--- src/rtl/hazard_pkg.sv ---
// Shared types and constants for the pipeline hazard controller.
package hazard_pkg;

  typedef enum logic {
    RUN   = 1'b0,
    STALL = 1'b1
  } state_t;

  localparam int unsigned LU_STALL_CYC_DEF = 1;
  localparam int unsigned LU_STALL_MAX     = 4;
  localparam int unsigned LU_CTR_W         = 3;

  // Control-field widths of the pipeline buffers and MemRead position in M {Branch, MemRead, MemWrite}.
  localparam int unsigned WB_W          = 2;
  localparam int unsigned M_W           = 3;
  localparam int unsigned EX_W          = 5;
  localparam int unsigned M_MEMREAD_BIT = 1;

  // Clamp a requested load-use stall length into the supported 1..LU_STALL_MAX range.
  function automatic int unsigned lu_cycles(input int unsigned req);
    if (req < 1) begin
      return 1;
    end else if (req > LU_STALL_MAX) begin
      return LU_STALL_MAX;
    end
    return req;
  endfunction

endpackage

--- src/rtl/sat_counter.sv ---
// Saturating up-counter with synchronous clear; clear wins over increment.
module sat_counter #(
  parameter int unsigned WIDTH = 16
) (
  input  logic             clk,
  input  logic             clr,
  input  logic             inc,
  output logic [WIDTH-1:0] count
);

  always_ff @(posedge clk) begin
    if (clr) begin
      count <= '0;
    end else if (inc && (count != '1)) begin
      count <= count + WIDTH'(1);
    end
  end

endmodule

--- src/rtl/hazard_ctrl.sv ---
// Pipeline hazard controller: load-use stall/bubble, branch flush, external
// freeze, and saturating stall/flush performance counters.
module hazard_ctrl
  import hazard_pkg::*;
#(
  parameter int unsigned REG_W        = 5,
  parameter int unsigned CNT_W        = 16,
  parameter int unsigned LU_STALL_CYC = LU_STALL_CYC_DEF
) (
  input  logic             clk,
  input  logic             rst_n,
  input  logic [REG_W-1:0] id_rs,
  input  logic [REG_W-1:0] id_rt,
  input  logic             id_uses_rt,
  input  logic             idex_memread,
  input  logic [REG_W-1:0] idex_rt,
  input  logic             br_taken,
  input  logic             ext_stall,
  output logic             pc_we,
  output logic             ifid_we,
  output logic             ifid_flush,
  output logic             idex_we,
  output logic             idex_bubble,
  output logic             exmem_flush,
  output logic [CNT_W-1:0] stall_cnt,
  output logic [CNT_W-1:0] flush_cnt
);

  localparam int unsigned LU_CYC = lu_cycles(LU_STALL_CYC);
  localparam logic [LU_CTR_W-1:0] LU_INIT = LU_CTR_W'(LU_CYC - 1);

  state_t              state;
  state_t              state_nxt;
  logic [LU_CTR_W-1:0] lu_ctr;
  logic [LU_CTR_W-1:0] lu_ctr_nxt;
  logic                lu_hit;

  // A load into $zero never produces a value worth waiting for.
  assign lu_hit = idex_memread && (idex_rt != '0) &&
                  ((idex_rt == id_rs) || (id_uses_rt && (idex_rt == id_rt)));

  always_ff @(posedge clk) begin
    if (!rst_n) begin
      state  <= RUN;
      lu_ctr <= '0;
    end else begin
      state  <= state_nxt;
      lu_ctr <= lu_ctr_nxt;
    end
  end

  // Priority: reset > branch flush > external freeze > load-use stall.
  always_comb begin
    state_nxt   = state;
    lu_ctr_nxt  = lu_ctr;
    pc_we       = 1'b1;
    ifid_we     = 1'b1;
    idex_we     = 1'b1;
    ifid_flush  = 1'b0;
    idex_bubble = 1'b0;
    exmem_flush = 1'b0;

    if (!rst_n) begin
      pc_we       = 1'b0;
      ifid_we     = 1'b0;
      idex_bubble = 1'b1;
      ifid_flush  = 1'b1;
      exmem_flush = 1'b1;
    end else if (br_taken) begin
      ifid_flush  = 1'b1;
      idex_bubble = 1'b1;
      exmem_flush = 1'b1;
      state_nxt   = RUN;
      lu_ctr_nxt  = '0;
    end else if (ext_stall) begin
      pc_we   = 1'b0;
      ifid_we = 1'b0;
      idex_we = 1'b0;
    end else if ((state == STALL) || lu_hit) begin
      pc_we       = 1'b0;
      ifid_we     = 1'b0;
      idex_bubble = 1'b1;
      if (state == STALL) begin
        if (lu_ctr <= LU_CTR_W'(1)) begin
          state_nxt  = RUN;
          lu_ctr_nxt = '0;
        end else begin
          lu_ctr_nxt = lu_ctr - LU_CTR_W'(1);
        end
      end else if (LU_CYC > 1) begin
        state_nxt  = STALL;
        lu_ctr_nxt = LU_INIT;
      end
    end
  end

  sat_counter #(.WIDTH(CNT_W)) u_stall_cnt (
    .clk   (clk),
    .clr   (~rst_n),
    .inc   (~pc_we),
    .count (stall_cnt)
  );

  sat_counter #(.WIDTH(CNT_W)) u_flush_cnt (
    .clk   (clk),
    .clr   (~rst_n),
    .inc   (br_taken),
    .count (flush_cnt)
  );

endmodule

--- config.mk ---
export PLATFORM = asap7
export DESIGN_NAME = hazard_ctrl
export DESIGN_NICKNAME = d
export VERILOG_FILES = /design/src/rtl/hazard_pkg.sv /design/src/rtl/sat_counter.sv /design/src/rtl/hazard_ctrl.sv
export SDC_FILE = /design/constraint.sdc
export NUM_CORES = 1
export LEC_CHECK = 0
export ABC_AREA = 1
export BUFFER_PORTS_ARGS = -buffer_cell BUFx2_ASAP7_75t_R
export CAP_MARGIN = 20
export CORE_ASPECT_RATIO = 0.9
export CORE_MARGIN = 1.5
export CORE_UTILIZATION = 45
export CORNER = BC
export CTS_CLUSTER_SIZE = 25
export DETAILED_ROUTE_END_ITERATION = 6
export GPL_TIMING_DRIVEN = 0
export HOLD_SLACK_MARGIN = 8.0
export PLACE_DENSITY = 0.72
export SKIP_CTS_REPAIR_TIMING = 1
export SLEW_MARGIN = 20
export SYNTH_ARGS = -nofsm -noshare
export SYNTH_HDL_FRONTEND = slang
export SYNTH_SLANG_ARGS = --single-unit
export TNS_END_PERCENT = 10
--- constraint.sdc ---
# times in ps, capacitances in fF
create_clock -name clk -period 246 [get_ports clk]
set_input_delay 24.6 -clock clk [delete_from_list [all_inputs] [get_ports clk]]
set_output_delay 24.6 -clock clk [all_outputs]
set_load 1 [all_outputs]
--- asap7_excerpts/config.mk ---
# Excerpt of asap7/config.mk
# The design's config.mk overrides what is set with ?=.
export DONT_USE_CELLS          = *x1p*_ASAP7* *xp*_ASAP7*
export DONT_USE_CELLS          += SDF* ICG*
export MIN_ROUTING_LAYER       ?= M2
export MIN_CLK_ROUTING_LAYER   ?= M4
export MAX_ROUTING_LAYER       ?= M7
--- asap7_excerpts/tech.lef ---
# Excerpt of asap7/lef/asap7_tech_1x_201209.lef
LAYER M1
  TYPE ROUTING ;
  DIRECTION VERTICAL ;
  PITCH 0.036 ;
  WIDTH 0.018 ;
END M1
LAYER M2
  TYPE ROUTING ;
  DIRECTION HORIZONTAL ;
  WIDTH 0.018 ;
  PITCH 0.045 0.036 ;
END M2
LAYER M3
  TYPE ROUTING ;
  DIRECTION VERTICAL ;
  PITCH 0.036 ;
  WIDTH 0.018 ;
END M3
LAYER M4
  TYPE ROUTING ;
  DIRECTION HORIZONTAL ;
  PITCH 0.048 ;
  WIDTH 0.024 ;
END M4
LAYER M5
  TYPE ROUTING ;
  DIRECTION VERTICAL ;
  PITCH 0.048 ;
  WIDTH 0.024 ;
END M5
LAYER M6
  TYPE ROUTING ;
  DIRECTION HORIZONTAL ;
  PITCH 0.064 ;
  WIDTH 0.032 ;
END M6
LAYER M7
  TYPE ROUTING ;
  DIRECTION VERTICAL ;
  PITCH 0.064 ;
  WIDTH 0.032 ;
  TYPE ROUTING ;
  DIRECTION VERTICAL ;
END M7
# Excerpt of asap7/lef/asap7sc7p5t_28_R_1x_220121a.lef
SITE asap7sc7p5t
  CLASS CORE ;
  SIZE 0.054 BY 0.270 ;
END asap7sc7p5t
--- asap7_excerpts/setRC.tcl ---
# Excerpt of asap7/setRC.tcl
# kohm/um and fF/um, for estimates until the routed wires are extracted.
set_layer_rc -layer M2 -resistance 4.62311E-02 -capacitance 1.84542E-01
set_layer_rc -layer M3 -resistance 3.63251E-02 -capacitance 1.53955E-01
set_layer_rc -layer M4 -resistance 2.03083E-02 -capacitance 1.89434E-01
set_layer_rc -layer M5 -resistance 1.93005E-02 -capacitance 1.71593E-01
set_layer_rc -layer M6 -resistance 1.18619E-02 -capacitance 1.76146E-01
set_layer_rc -layer M7 -resistance 1.25311E-02 -capacitance 1.47030E-01
set_wire_rc -signal -resistance 3.23151E-02 -capacitance 1.73323E-01
set_wire_rc -clock -resistance 5.13971E-02 -capacitance 1.44549E-01
--- asap7_excerpts/cells.lib ---
/* An excerpt, not the whole library; the values are those that the flow read. Cells: for some kinds
   of gate, the type with the most instances after synthesis of run 1. It also covers part of the
   worst setup path after synthesis of run 1. Delay tables are given for some arcs of that path, cut
   to the rows and columns near its slews and loads. All files have the units and conditions of the
   first. Everything else is left out. */
/* asap7/lib/NLDM/asap7sc7p5t_INVBUF_RVT_FF_nldm_220122.lib.gz */
library (asap7sc7p5t_INVBUF_RVT_FF_nldm_211120) {
  delay_model : table_lookup;
  capacitive_load_unit (1,ff);
  leakage_power_unit : "1pW";
  time_unit : "1ps";
  voltage_unit : "1V";
  nom_temperature : 0;
  nom_voltage : 0.77;
  operating_conditions (PVT_0P77V_0C) {
    process : 1;
    temperature : 0;
    voltage : 0.77;
  }
  lu_table_template (delay_template_7x7_x1) {
    variable_1 : input_net_transition;
    variable_2 : total_output_net_capacitance;
  }
  cell (BUFx6f_ASAP7_75t_R) {
    area : 0.1458;
    pin (Y) {
      direction : output;
      function : "A";
      timing () {
        related_pin : "A";
        timing_sense : positive_unate;
        timing_type : combinational;
        cell_fall (delay_template_7x7_x1) {
          index_1 ("20, 40, 80");
          index_2 ("2.88, 5.76, 11.52");
          values ( \
            "16.4406, 18.0847, 20.795", \
            "20.8547, 22.59, 25.426", \
            "27.0463, 28.9333, 31.9833" \
          );
        }
      }
    }
    pin (A) {
      direction : input;
      capacitance : 1.33316;
    }
  }
  cell (INVx1_ASAP7_75t_R) {
    area : 0.04374;
    leakage_power () {
      value : 32.6162;
    }
    pin (Y) {
      direction : output;
      function : "!A";
    }
    pin (A) {
      direction : input;
      capacitance : 0.683716;
    }
  }
}
/* asap7/lib/NLDM/asap7sc7p5t_OA_RVT_FF_nldm_211120.lib.gz */
library (asap7sc7p5t_OA_RVT_FF_nldm_211120) {
  cell (OAI21x1_ASAP7_75t_R) {
    area : 0.11664;
    leakage_power () {
      value : 91.5746;
    }
    pin (Y) {
      direction : output;
      function : "(!A1 * !A2) + (!B)";
    }
    pin (A1) {
      direction : input;
      capacitance : 1.23921;
    }
    pin (A2) {
      direction : input;
      capacitance : 1.07892;
    }
    pin (B) {
      direction : input;
      capacitance : 1.37889;
    }
  }
}
/* asap7/lib/NLDM/asap7sc7p5t_SIMPLE_RVT_FF_nldm_211120.lib.gz */
library (asap7sc7p5t_SIMPLE_RVT_FF_nldm_250407) {
  lu_table_template (delay_template_7x7) {
    variable_1 : input_net_transition;
    variable_2 : total_output_net_capacitance;
  }
  cell (AND2x2_ASAP7_75t_R) {
    area : 0.08748;
    pin (Y) {
      direction : output;
      function : "(A * B)";
      timing () {
        related_pin : "A";
        timing_sense : positive_unate;
        timing_type : combinational;
        cell_fall (delay_template_7x7) {
          index_1 ("10, 20");
          index_2 ("1.44, 2.88");
          values ( \
            "16.4898, 18.7461", \
            "19.8157, 22.0731" \
          );
        }
      }
    }
    pin (A) {
      direction : input;
      capacitance : 0.565527;
    }
    pin (B) {
      direction : input;
      capacitance : 0.577011;
    }
  }
  cell (NAND3x2_ASAP7_75t_R) {
    area : 0.2916;
    pin (Y) {
      direction : output;
      function : "(!A) + (!B) + (!C)";
      timing () {
        related_pin : "A";
        timing_sense : negative_unate;
        timing_type : combinational;
        cell_rise (delay_template_7x7) {
          index_1 ("20, 40");
          index_2 ("2.88, 5.76, 11.52");
          values ( \
            "14.1875, 18.5609, 26.5269", \
            "18.5901, 24.2868, 33.3329" \
          );
        }
      }
    }
    pin (A) {
      direction : input;
      capacitance : 2.8911;
    }
    pin (B) {
      direction : input;
      capacitance : 2.82094;
    }
    pin (C) {
      direction : input;
      capacitance : 2.6173;
    }
  }
  cell (NOR2x1_ASAP7_75t_R) {
    area : 0.08748;
    cell_leakage_power : 45.8729;
    leakage_power () {
      value : 45.8729;
    }
    pin (Y) {
      direction : output;
      function : "(!A * !B)";
    }
    pin (A) {
      direction : input;
      capacitance : 1.08944;
    }
    pin (B) {
      direction : input;
      capacitance : 1.10419;
    }
  }
  cell (NOR3x2_ASAP7_75t_R) {
    area : 0.2916;
    pin (Y) {
      direction : output;
      function : "(!A * !B * !C)";
      timing () {
        related_pin : "A";
        timing_sense : negative_unate;
        timing_type : combinational;
        cell_fall (delay_template_7x7) {
          index_1 ("20, 40");
          index_2 ("2.88, 5.76");
          values ( \
            "12.7746, 16.8942", \
            "16.1355, 21.4776" \
          );
        }
      }
    }
    pin (A) {
      direction : input;
      capacitance : 2.90047;
    }
    pin (B) {
      direction : input;
      capacitance : 2.83544;
    }
    pin (C) {
      direction : input;
      capacitance : 2.63188;
    }
  }
}
/* asap7/lib/NLDM/asap7sc7p5t_SEQ_RVT_FF_nldm_220123.lib */
library (asap7sc7p5t_SEQ_RVT_FF_nldm_220123) {
  lu_table_template (delay_template_7x7) {
    variable_1 : input_net_transition;
    variable_2 : total_output_net_capacitance;
  }
  cell (DFFHQNx1_ASAP7_75t_R) {
    area : 0.2916;
    leakage_power () {
      value : 150.698;
    }
    pin (QN) {
      direction : output;
      function : "IQN";
      timing () {
        related_pin : "CLK";
        timing_sense : non_unate;
        timing_type : rising_edge;
        cell_rise (delay_template_7x7) {
          index_1 ("5, 10");
          index_2 ("1.44, 2.88, 5.76, 11.52");
          values ( \
            "37.0862, 42.5329, 51.6495, 67.6078", \
            "38.6193, 44.0722, 53.2093, 69.1807" \
          );
        }
      }
    }
    pin (CLK) {
      direction : input;
      capacitance : 0.52201;
    }
    pin (D) {
      direction : input;
      capacitance : 0.62135;
    }
    ff (IQN,IQNN) {
      clocked_on : "CLK";
      next_state : "!D";
    }
  }
}
## Word-level counts from Yosys, hierarchy flattened

Cells that the tools add are included.

- Bits in registers: 36
- Input bits: 21
- Output and inout port bits: 38

- $add $sub $neg: 3
- Magnitude comparators: 1
- Eq/ne operators: 4
- Mux-type cells: 16
- Bitwise logic cells: 3
- Reductions and logical operators: 11

Operators with widths:

| cell | number |
|---|---|
| 16-bit by 1-bit adder with 16-bit output (second input constant) | 2 |
| 16-bit inequality test (second input constant) | 2 |
| 1-bit 2-to-1 mux | 15 |
| 5-bit == test | 2 |
| 1-bit logical AND | 5 |
| 5-bit nonzero test | 1 |
| 3-bit by 1-bit <= comparator with 1-bit output (second input constant) | 1 |
| 3-bit 2-to-1 mux | 1 |
| 1-bit NOT | 3 |
| 3-bit AND reduction | 1 |
| 3-bit by 1-bit subtractor with 3-bit output (second input constant) | 1 |
| 1-bit logical OR | 2 |
| 2-bit AND reduction | 1 |
| 2-bit OR reduction | 1 |

## Longest topological paths before layout

Gate-level depths: netlist of run 1.

- Word-level depth: 11
- Mapped depth: 12
- Gate-level depth less buffers: 11

## Hierarchy

A second synthesis of run 1 with hierarchy kept.

- Cell total of the unflattened synthesis: 347
- Area, all modules: 39.949 µm²

Modules (own cells, without submodules):

| module | instances | cells each | area an instance (µm²) | seq. area each (µm²) |
|---|---|---|---|---|
| sat_counter | 2 | 140 | 16.053 | 4.666 |
| hazard_ctrl | 1 | 67 | 7.844 | 1.166 |

## Least setup slack after synthesis of run 1

OpenSTA, ideal clock, no wires.

- Path kind: register -> register
- From: register u_stall_cnt.count[0]
- To: register u_stall_cnt.count[4]
- Setup time: 15.3 ps
- Arrival time: 235.4 ps
- Slack: -4.7 ps
- Stages on the path, launching flop included: 11
- Path buffers: 1
- Period minus slack after synthesis: 250.7 ps
- Cell sequence: DFFHQNx1 > NOR2x2 > NAND3x2 > NOR3x2 > NAND3x2 > NOR2x2 > NAND2x2 > OAI21x1 > BUFx6f > AND2x2 > NOR2x2

- Longest elaborated chain between the ends: 2
- Elaborated cells between the ends (all ways): 3

RTL lines:

| item | RTL line | text |
|---|---|---|
| start: declaration | sat_counter.sv:8 | `output logic [WIDTH-1:0] count` |
| start signal: assignment | sat_counter.sv:15 | `count <= count + WIDTH'(1);` |
| branches (longest 2 deep; another with 16-bit by 1-bit adder with 16-bit output) | -- |  |

Several ways; the timed one is not identified.
A chain may end at the register's enable or synchronous reset.

## Worst setup path after layout of run 1

- From: register u_flush_cnt.count[0]
- To: register u_flush_cnt.count[15]

- Longest elaborated chain between the ends: 2
- Elaborated cells between the ends (all ways): 3

RTL lines:

| item | RTL line |
|---|---|
| start: declaration | sat_counter.sv:8 |
| start signal: assignment | sat_counter.sv:15 |
| branches (longest 2 deep; another with 16-bit by 1-bit adder with 16-bit output) | -- |

Several ways; the timed one is not identified.

## Cells and area after synthesis of run 1, for the excerpt's cell types

Cells by type:

| library cell | number | area (µm²) |
|---|---|---|
| INVx1 | 53 | 2.318 |
| NOR2x1 | 43 | 3.762 |
| OAI21x1 | 37 | 4.316 |
| DFFHQNx1 | 36 | 10.498 |
| AND2x2 | 12 | 1.050 |
| NAND3x2 | 2 | 0.583 |
| BUFx6f | 2 | 0.292 |
| NOR3x2 | 1 | 0.292 |
| types not in the excerpt (25) | 130 | 15.134 |
| total | 316 | 38.243 |

## Cell delays on the worst setup path before layout of run 1

OpenSTA, ideal clock, no wires.

- Path kind: register -> register
- Launch clock arrival: 0.0 ps

Arcs:

| library cell | pins | edges | input transition (ps) | fanout | load capacitance (fF) | cell delay (ps) |
|---|---|---|---|---|---|---|
| DFFHQNx1 | CLK->QN | rise->rise | 0.0 | 4 | 5.02 | 47.8 |
| NOR2x2 | A->Y | rise->fall | 37.9 | 3 | 4.50 | 19.2 |
| NAND3x2 | A->Y | fall->rise | 22.0 | 4 | 5.50 | 18.7 |
| NOR3x2 | A->Y | rise->fall | 27.0 | 3 | 4.97 | 17.3 |
| NAND3x2 | A->Y | fall->rise | 25.7 | 5 | 6.43 | 21.2 |
| NOR2x2 | B->Y | rise->fall | 31.4 | 6 | 6.97 | 19.9 |
| NAND2x2 | B->Y | fall->rise | 24.4 | 9 | 12.32 | 27.8 |
| OAI21x1 | B->Y | rise->fall | 42.4 | 3 | 2.44 | 18.2 |
| BUFx6f | A->Y | fall->fall | 22.9 | 10 | 9.22 | 20.4 |
| AND2x2 | A->Y | fall->fall | 11.6 | 1 | 2.11 | 18.1 |
| NOR2x2 | A->Y | fall->rise | 9.9 | 1 | 0.62 | 6.9 |

- Arrival time: 235.4 ps
- Data required time: 230.7 ps
- Slack: -4.7 ps

==> results of run 1 <==
==> area by class of cell <==
cell class | instances | area, um2
multi-input cells | 207 | 23.6
well taps | 62 | 1.81
repair buffers | 71 | 5.41
plain buffers | 15 | 1.40
clock buffers | 8 | 0.991
fillers | 461 | 34.4
inverters | 58 | 2.70
flip-flops and latches | 36 | 10.5
==> power breakdown <==
part	internal, mW	switching [mW]	leakage [nW]
Sequential	0.226	0.00727	5.94
Combinational	0.0477	0.0584	22.6
Clock	0.0962	0.0784	0.805
==> worst max-delay path, stage by stage, from the launching register on <==
cell and delay [ps]:
DFFHQNx1 39, BUFx2 22, NOR2x1 13, AND2x2 22, NAND2x1 9, OR4x1 14
NOR2x1 10, NAND2x1 25, OAI21x1 15, BUFx3 25, NOR2x1 14, OA21x2 18
==> worst paths after layout <==
| path | from | end | slack [ps] | cells after the start |
|---|---|---|---|---|
| hold / removal | br_taken | u_flush_cnt.count[2] | 12 | 4 |
| hold reg to reg | u_flush_cnt.count[3] | u_flush_cnt.count[3] | 39 | 1 |
| setup / recovery | u_flush_cnt.count[0] | u_flush_cnt.count[15] | 9 | 11 |
| setup reg to reg | u_flush_cnt.count[0] | u_flush_cnt.count[15] | 9 | 11 |
==> cell families after synthesis <==
kind of cell | Yosys count | share of synthesized area
flip-flops | 36 | 0.274
AO/OA/AOI/OAI | 77 | 0.234
XOR/XNOR | 16 | 0.0671
buffers and inverters | 73 | 0.107
AND/OR/NAND/NOR | 114 | 0.317
==> per-layer routing <==
metal / track usage / vias to the layer above
M1: - / 1152
M2: 0.124 / 1388
M3: 0.114 / 97
M4: 0.0255 / 32
M5: 0.0166 / 0
M6: 0 / 0
M7: 0 / -
==> layout by cell type (no fill, tap or decap), types with 15 or more instances in the layout <==
cell,netlist,layout
AOI21x1,22,22
BUFx2,9,70
BUFx3,2,18
DFFHQNx1,36,35
INVx1,53,53
NAND2x1,20,20
NOR2x1,43,43
OAI21x1,37,37
XOR2x2,15,15
==> metrics by stage <==
step,power [mW],instance area (um2),setup WS [ps],hold slack [ps]
after CTS,0.516,45.0,-17.1,3.07
after detailed placement,0.348,44.0,-20.0,38.8
after global placement,0.347,44.0,-18.1,38.2
final,0.514,46.5,8.97,12.4
after global routing,0.528,46.5,-0.210,11.7
after floorplan,0.324,38.3,-1.15,37.3
==> cell usage after synthesis, drive strengths merged (2+ instances only) <==
master	n
OA211	2
OR4	5
NOR2	48
INV	58
BUF	15
AND2	12
AOI22	2
NAND3	14
AO21	2
NAND2	21
OA21	8
AOI21	22
DFFHQN	36
NOR3	4
AO32	2
OAI21	37
AND3	7
XOR2	15
OR2	2
==> sequential cells by signal (all words and copies together), names as in the netlist <==
register and count:
u_stall_cnt.count 16, u_flush_cnt.count 16, lu_ctr 3, state 1
==> results.py, run 1 <==
metrics = {
    "status": {
        "status": "completed",
    },
    "timing": {
        "skew_ps": 4.19,
        "worst_slew_pin_slew_ps": 51.0,
        "clock.fmax_ghz": 4.22,
        "hold_viol": 0,
        "max_slew_margin": 0.840,
        "period_needed_ps": 237,
        "post-route-period-util": 0.964,
        "slew_violations": 0,
        "setup_viol": 0,
        "fin_tns_setup_ps": 0,
    },
    "critical_path": {
        "critPathKind": "flip-flop to flip-flop",
        "crit_fanout": 10,
        "crit_arrival_ps": 267,
        "crit_path_end_kind": "flip-flop",
        "critPathLaunchType": "flip-flop",
        "crit_required_ps": 276,
    },
    "synth": {
        "postSynthAreaPerCell_um2": 0.121,
        "syn_nets": 337,
        "synth_seq_cells": 36,
        "synth.distinct_cells": 33,
        "syn-cell-area_um2": 38.2,
        "yosys_warnings": 1,
        "async_reset_ff_frac": 0,
        "syn_inst": 316,
        "synth-seq-area-share": 0.274,
        "synth_area_leaders": "DFFHQNx1 (27%), OAI21x1 (11%), NOR2x1 (9.8%)",
        "synth_top_area_share": 0.274,
        "synth_top_area_cell": "DFFHQNx1",
        "synthFlopType": "DFFHQNx1",
    },
    "global_routing": {
        "grt_overflow_total": 0,
        "grt_pass1_wl_um": 1150,
        "track_usage": 0.0575,
        "grt_pass1_vias": 2575,
        "grt_max_degree": 12,
    },
    "route": {
        "routed_via_density": 5.84,
        "num_vias": 2669,
        "first_iter_violations": 27,
        "wl_m3_um": 311,
        "postRouteAntennaNets": 0,
        "wl_m4_um": 56,
        "dr.max_layer_used": "M5",
        "drcViolationCount": 0,
        "routedWlPerCell_um": 1.50,
        "drt_wl_total_um": 687,
        "drtPass1Iterations": 2,
        "drt-m2-wl_um": 289,
    },
    "clock_network": {
        "cts-root-to-sink-buffers": 2,
        "cts_tree": "built",
        "clk_pin_slew_ps": 26,
        "clk-insertion-delay-late_ps": 39,
        "root_buffer": "BUFx2",
        "cts_made_buffers": 5,
        "htreeDepth": 2,
        "clock_sinks": 36,
    },
    "power_and_ir_drop": {
        "p_leak_nw": 29.4,
        "powerDensity_nw_per_um2": 11100,
        "peakVddDrop_mv": 4.02,
    },
    "finish": {
        "fin_cells": 457,
        "drive_gt1_frac": 0.377,
        "nets": 415,
        "post-route-util": 0.574,
        "antennaDiodeCount": 0,
        "syn_to_final_growth_pct": 21.5,
    },
    "floorplanning": {
        "dieHeight_um": 11.7,
        "rows": 31,
        "fp.dieW_um": 12.7,
        "io_pins": 59,
        "start_util": 0.473,
        "dieArea_um2": 149,
        "core_um2": 80.9,
    },
    "placed_design": {
        "routabilityCongestion": 0.547,
        "io_buffers": 54,
        "dp_hpwl_um": 564,
        "place_inst": 432,
    },
    "flow_run": {
        "drv_cap": 0,
    },
    "min_path": {
        "worstHoldPathType": "primary input to flip-flop",
    },
}
(Power assumes the default switching activity.)
==> run 2: changes to the inputs <==
--- a/config.mk
+++ b/config.mk
@@ -14,7 +14,6 @@
 export CORNER = BC
 export CTS_CLUSTER_SIZE = 25
 export DETAILED_ROUTE_END_ITERATION = 6
-export GPL_TIMING_DRIVEN = 0
 export HOLD_SLACK_MARGIN = 8.0
 export PLACE_DENSITY = 0.72
 export SKIP_CTS_REPAIR_TIMING = 1
==> run 2 against run 1 <==
Design area down 3.7%; clock skew down 0.059 ps; clock power down 20%; first-iteration DRC count rose to 2.7 times the previous value; critical path depth down 1; critical endpoint is now u_stall_cnt.count[9]; die area unchanged; via count down 1.9%.
==> results.py, run 2 (synthesis gave the netlist of run 1 again) <==
metrics = {
    "status": {
        "status": "completed",
    },
    "route": {
        "routedWlPerCell_um": 1.50,
        "routed_via_density": 5.94,
        "drcViolationCount": 0,
        "drt_wl_total_um": 661,
        "drtPass1Iterations": 3,
        "num_vias": 2619,
        "postRouteAntennaNets": 0,
        "first_iter_violations": 72,
    },
    "timing": {
        "rsz0062_at_grt": "false",
        "clock.fmax_ghz": 4.36,
        "worst_slew_pin_slew_ps": 93.9,
        "setup_viol": 0,
        "fin_tns_setup_ps": 0,
        "post-route-period-util": 0.933,
        "slew_violations": 0,
        "skew_ps": 4.13,
        "period_needed_ps": 229,
        "hold_viol": 0,
        "max_slew_margin": 0.707,
    },
    "critical_path": {
        "worstSetupEndpoint": "u_stall_cnt.count[9]",
        "r2r-start": "u_stall_cnt.count[0]",
        "crit_path_end_kind": "flip-flop",
        "crit_arrival_ps": 267,
        "critPathKind": "flip-flop to flip-flop",
        "critPathLaunchType": "flip-flop",
        "rr_endpoint": "u_stall_cnt.count[9]",
        "rrSetupSlack_ps": 17,
        "worstRegToRegCells": 10,
        "crit_fanout": 8,
        "crit_path_start": "u_stall_cnt.count[0]",
        "crit_required_ps": 283,
    },
    "clock_network": {
        "clk_pin_slew_ps": 26,
        "cts_tree": "built",
        "cts_made_buffers": 5,
        "clock_sinks": 36,
        "htreeDepth": 2,
        "clk-insertion-delay-late_ps": 39,
        "root_buffer": "BUFx2",
        "cts-root-to-sink-buffers": 2,
    },
    "placed_design": {
        "routabilityCongestion": 0.539,
        "dp_hpwl_um": 552,
        "io_buffers": 58,
    },
    "global_routing": {
        "grt_max_degree": 23,
        "grt_overflow_total": 0,
        "grt_pass1_wl_um": 1130,
        "grt_pass1_vias": 2539,
        "track_usage": 0.0566,
    },
    "finish": {
        "final_common_cell": "BUFx2",
        "drive_gt1_frac": 0.351,
        "syn_to_final_growth_pct": 17.0,
        "antennaDiodeCount": 0,
        "largestRegisters": "u_flush_cnt.count x16, u_stall_cnt.count x16, lu_ctr x3",
        "mostFrequentLayoutCells": "BUFx2 (64), INVx1 (53), NOR2x1 (43), OAI21x1 (37), DFFHQNx1 (35)",
        "nets": 399,
    },
    "floorplanning": {
        "start_util": 0.473,
        "fp.dieW_um": 12.7,
        "core_um2": 80.9,
        "io_pins": 59,
        "dieArea_um2": 149,
        "dieHeight_um": 11.7,
        "rows": 31,
    },
    "power_and_ir_drop": {
        "p_leak_nw": 27.2,
        "power_mw": 0.478,
        "peakVddDrop_mv": 2.78,
        "powerDensity_nw_per_um2": 10700,
    },
    "min_path": {
        "worstHoldPathType": "primary input to flip-flop",
    },
    "flow_run": {
        "drv_cap": 0,
    },
}
[run 2: cell count changes in the layout (fill, tap and decap cells not counted), sizes merged]
cell  delta
INV      +1
BUF     -17
[run 2: worst max-delay path: stages, from the launching register on]
cell,delay [ps]
DFFHQNx2,53
NOR2x2,17
NAND3x2,19
NOR3x2,17
NAND3x2,16
NOR2x2,18
NAND2x2,14
BUFx3,24
INVx2,20
OAI21x1,16
AOI21x1,10
[run 2: power by group]
part | total (mW) | internal (mW) | switching [mW]
sequential | 0.233 | 0.226 | 0.00691
clock | 0.140 | 0.0622 | 0.0776
combinational | 0.106 | 0.0473 | 0.0585
[run 2: layer usage]
layer / GRT usage / wire, um / up-vias
M1: - / - / 1120
M2: 0.125 / 276 / 1372
M3: 0.105 / 295 / 93
M4: 0.0239 / 54 / 34
M5: 0.0235 / 34 / 0
M6: 0 / 0 / 0
M7: 0 / 0 / -
[run 2: worst min-delay path by stage]
stage,startpoint,endpoint,slack (ps),cells after the start
after global routing,ext_stall,state,10,2
after floorplan,u_flush_cnt.count[3],u_flush_cnt.count[3],37,1
after CTS,ext_stall,state,11,2
after detailed placement,u_flush_cnt.count[3],u_flush_cnt.count[3],39,1
final,ext_stall,state,13,2
after global placement,u_flush_cnt.count[3],u_flush_cnt.count[3],39,1
[run 2: final cells by class]
cell class	instances	area, um2
Fill cell	457	36.2
Multi-Input combinational cell	207	23.6
Sequential cell	36	10.5
Timing Repair Buffer	70	5.34
Inverter	58	2.70
Tap cell	62	1.81
Clock buffer	7	0.671
Clock inverter	1	0.0729
[run 2: through the flow]
stage               instances  worst slack [ps]  area, um2  hold slack (ps)  utilization
floorplan                 316             -1.15       38.3             37.3            -
global placement          428              12.7       43.6             39.1        0.538
detailed placement        428              8.44       43.6             39.2        0.538
CTS                       436              10.6       44.3             10.9        0.548
global route              441              4.63       44.7             10.2        0.553
finish                    441              16.5       44.7             12.9        0.553
==> run 3: changes to the inputs <==
--- a/config.mk
+++ b/config.mk
@@ -7,7 +7,7 @@
 export LEC_CHECK = 0
 export ABC_AREA = 1
 export BUFFER_PORTS_ARGS = -buffer_cell BUFx2_ASAP7_75t_R
-export CAP_MARGIN = 20
+export CAP_MARGIN = 40
 export CORE_ASPECT_RATIO = 0.9
 export CORE_MARGIN = 1.5
 export CORE_UTILIZATION = 45
@@ -16,6 +16,7 @@
 export DETAILED_ROUTE_END_ITERATION = 6
 export HOLD_SLACK_MARGIN = 8.0
 export PLACE_DENSITY = 0.72
+export SETUP_SLACK_MARGIN = 20.0
 export SKIP_CTS_REPAIR_TIMING = 1
 export SLEW_MARGIN = 20
 export SYNTH_ARGS = -nofsm -noshare
==> run 3 against run 2 <==
Critical path depth shrank 1; maximum frequency increased by 2.2%; flip-flop and latch count stayed put; sequential share of layout area shrank 0.074 points; combinational power barely moved; cell count up 0.45%; die area unchanged; sequential power is essentially flat; hold slack hardly changed; largest power group unchanged; clock-buffer cell count unchanged; critical path type unchanged.
==> results.py, run 3 (synthesis gave the netlist of run 1 again) <==
metrics = {
    "route": {
        "routedWlPerCell_um": 1.49,
        "first_iter_violations": 61,
        "postRouteAntennaNets": 0,
        "drt-m2-wl_um": 272,
        "routed_via_density": 5.90,
        "num_vias": 2613,
        "drtPass1Iterations": 3,
        "wl_m4_um": 55,
        "drcViolationCount": 0,
        "drt_wl_total_um": 660,
        "wl_m3_um": 297,
    },
    "floorplanning": {
        "dieArea_um2": 149,
        "core_um2": 80.9,
        "io_pins": 59,
        "dieHeight_um": 11.7,
        "fp.dieW_um": 12.7,
        "rows": 31,
        "start_util": 0.473,
    },
    "clock_network": {
        "clock_sinks": 36,
        "clk-insertion-delay-late_ps": 39,
        "clk_pin_slew_ps": 26,
        "root_buffer": "BUFx2",
        "cts-root-to-sink-buffers": 2,
        "htreeDepth": 2,
        "cts_made_buffers": 5,
        "cts_tree": "built",
    },
    "finish": {
        "largestRegisters": "u_flush_cnt.count x16, u_stall_cnt.count x16, lu_ctr x3",
        "mostFrequentLayoutCells": "BUFx2 (64), INVx1 (53), NOR2x1 (43), OAI21x1 (37), DFFHQNx1 (34)",
        "nets": 401,
        "syn_to_final_growth_pct": 17.5,
        "fill_cells": 456,
        "antennaDiodeCount": 0,
        "final_common_cell": "BUFx2",
        "fin_cells": 443,
        "drive_gt1_frac": 0.357,
    },
    "timing": {
        "layout_setup_ws_ps": 21.5,
        "rsz0062_at_grt": "true",
        "period_needed_ps": 225,
        "skew_ps": 3.98,
        "fin_tns_setup_ps": 0,
        "fin_hold_ws_ps": 12.9,
        "clock.fmax_ghz": 4.45,
        "post-route-period-util": 0.913,
        "worst_slew_pin_slew_ps": 93.5,
        "setup_viol": 0,
        "slew_violations": 0,
        "hold_viol": 0,
        "max_slew_margin": 0.708,
    },
    "power_and_ir_drop": {
        "p_leak_nw": 27.4,
        "powerDensity_nw_per_um2": 10700,
        "power_frac_comb": 0.224,
        "p_sw_mw": 0.144,
        "p_seq_frac": 0.484,
        "intPower_mw": 0.337,
        "peakVddDrop_mv": 2.78,
        "power_mw": 0.480,
        "power.share.clock": 0.292,
        "p_sw_frac": 0.299,
    },
    "critical_path": {
        "cp_top_family": "simple AND/OR/NAND/NOR gates",
        "worst-path-buf-inv": 1,
        "path_cells": "INVx8, NAND3x2, NOR3x2, NAND3x2, NOR2x2, NAND2x2, OAI21x1, AND2x2, NOR2x1",
        "crit_arrival_ps": 254,
        "crit_path_end_kind": "flip-flop",
        "slowest_delay_ps": 57,
        "rrSetupSlack_ps": 21,
        "crit_fanout": 12,
        "crit_required_ps": 275,
        "slowest_stage": "DFFHQNx1",
        "worst_path_most_repeated_cell": "NAND3x2",
        "critPathKind": "flip-flop to flip-flop",
        "critPathLaunchType": "flip-flop",
    },
    "global_routing": {
        "track_usage": 0.0566,
        "grt_pass1_vias": 2539,
        "grt_overflow_total": 0,
        "grt_pass1_wl_um": 1130,
        "grt_max_degree": 23,
    },
    "min_path": {
        "worstHoldPathType": "primary input to flip-flop",
    },
    "placed_design": {
        "dp_hpwl_um": 552,
        "routabilityCongestion": 0.539,
        "place_inst": 428,
        "dp_slack_ps": 8.44,
        "io_buffers": 58,
    },
    "status": {
        "status": "completed",
    },
    "flow_run": {
        "drv_cap": 0,
    },
}
## run 3: cell type report
| cell class | instances | area, um2 | share of cell area |
|---|---|---|---|
| Tap cell | 62 | 1.81 | 0.0402 |
| Timing Repair Buffer | 72 | 5.51 | 0.123 |
| Clock inverter | 1 | 0.0729 | 0.00162 |
| Inverter | 58 | 2.71 | 0.0603 |
| Multi-Input combinational cell | 207 | 23.6 | 0.526 |
| Sequential cell | 36 | 10.5 | 0.234 |
| Clock buffer | 7 | 0.671 | 0.0149 |
## run 3: layer usage
metal	up-vias	track usage	share of wire
M3	91	0.105	0.45
M4	34	0.0239	0.083
M7	-	0	0
M6	0	0	0
M1	1124	-	-
M2	1364	0.125	0.41
M5	0	0.0235	0.052
## run 3: power groups by stage
stage               Sequential, mW  Combinational [mW]  Clock [mW]
finish                       0.232               0.108       0.140
global route                 0.233               0.113       0.148
CTS                          0.233               0.104       0.142
detailed placement           0.242               0.104           0
global placement             0.241               0.103           0
floorplan                    0.241              0.0830           0
## run 3: worst reg2reg max path, delay by kind of cell, from the launching register on
family | cells | stage delay (ps)
buffers and inverters | 1 | 9
AO/OA/AOI/OAI | 1 | 27
AND/OR/NAND/NOR | 7 | 123
flip-flops | 1 | 57
## run 3: final timing paths
check	from	endpoint	cells past startpoint
hold / removal	ext_stall	state	2
setup / recovery	u_stall_cnt.count[3]	u_stall_cnt.count[2]	9
hold reg to reg	u_flush_cnt.count[3]	u_flush_cnt.count[3]	1
setup reg to reg	u_stall_cnt.count[3]	u_stall_cnt.count[2]	9
## run 3: metrics by stage
step / instance area (um2) / util
floorplan: 38.3 / -
global placement: 43.6 / 0.538
detailed placement: 43.6 / 0.538
CTS: 44.3 / 0.548
global route: 45.0 / 0.556
finish: 45.0 / 0.556
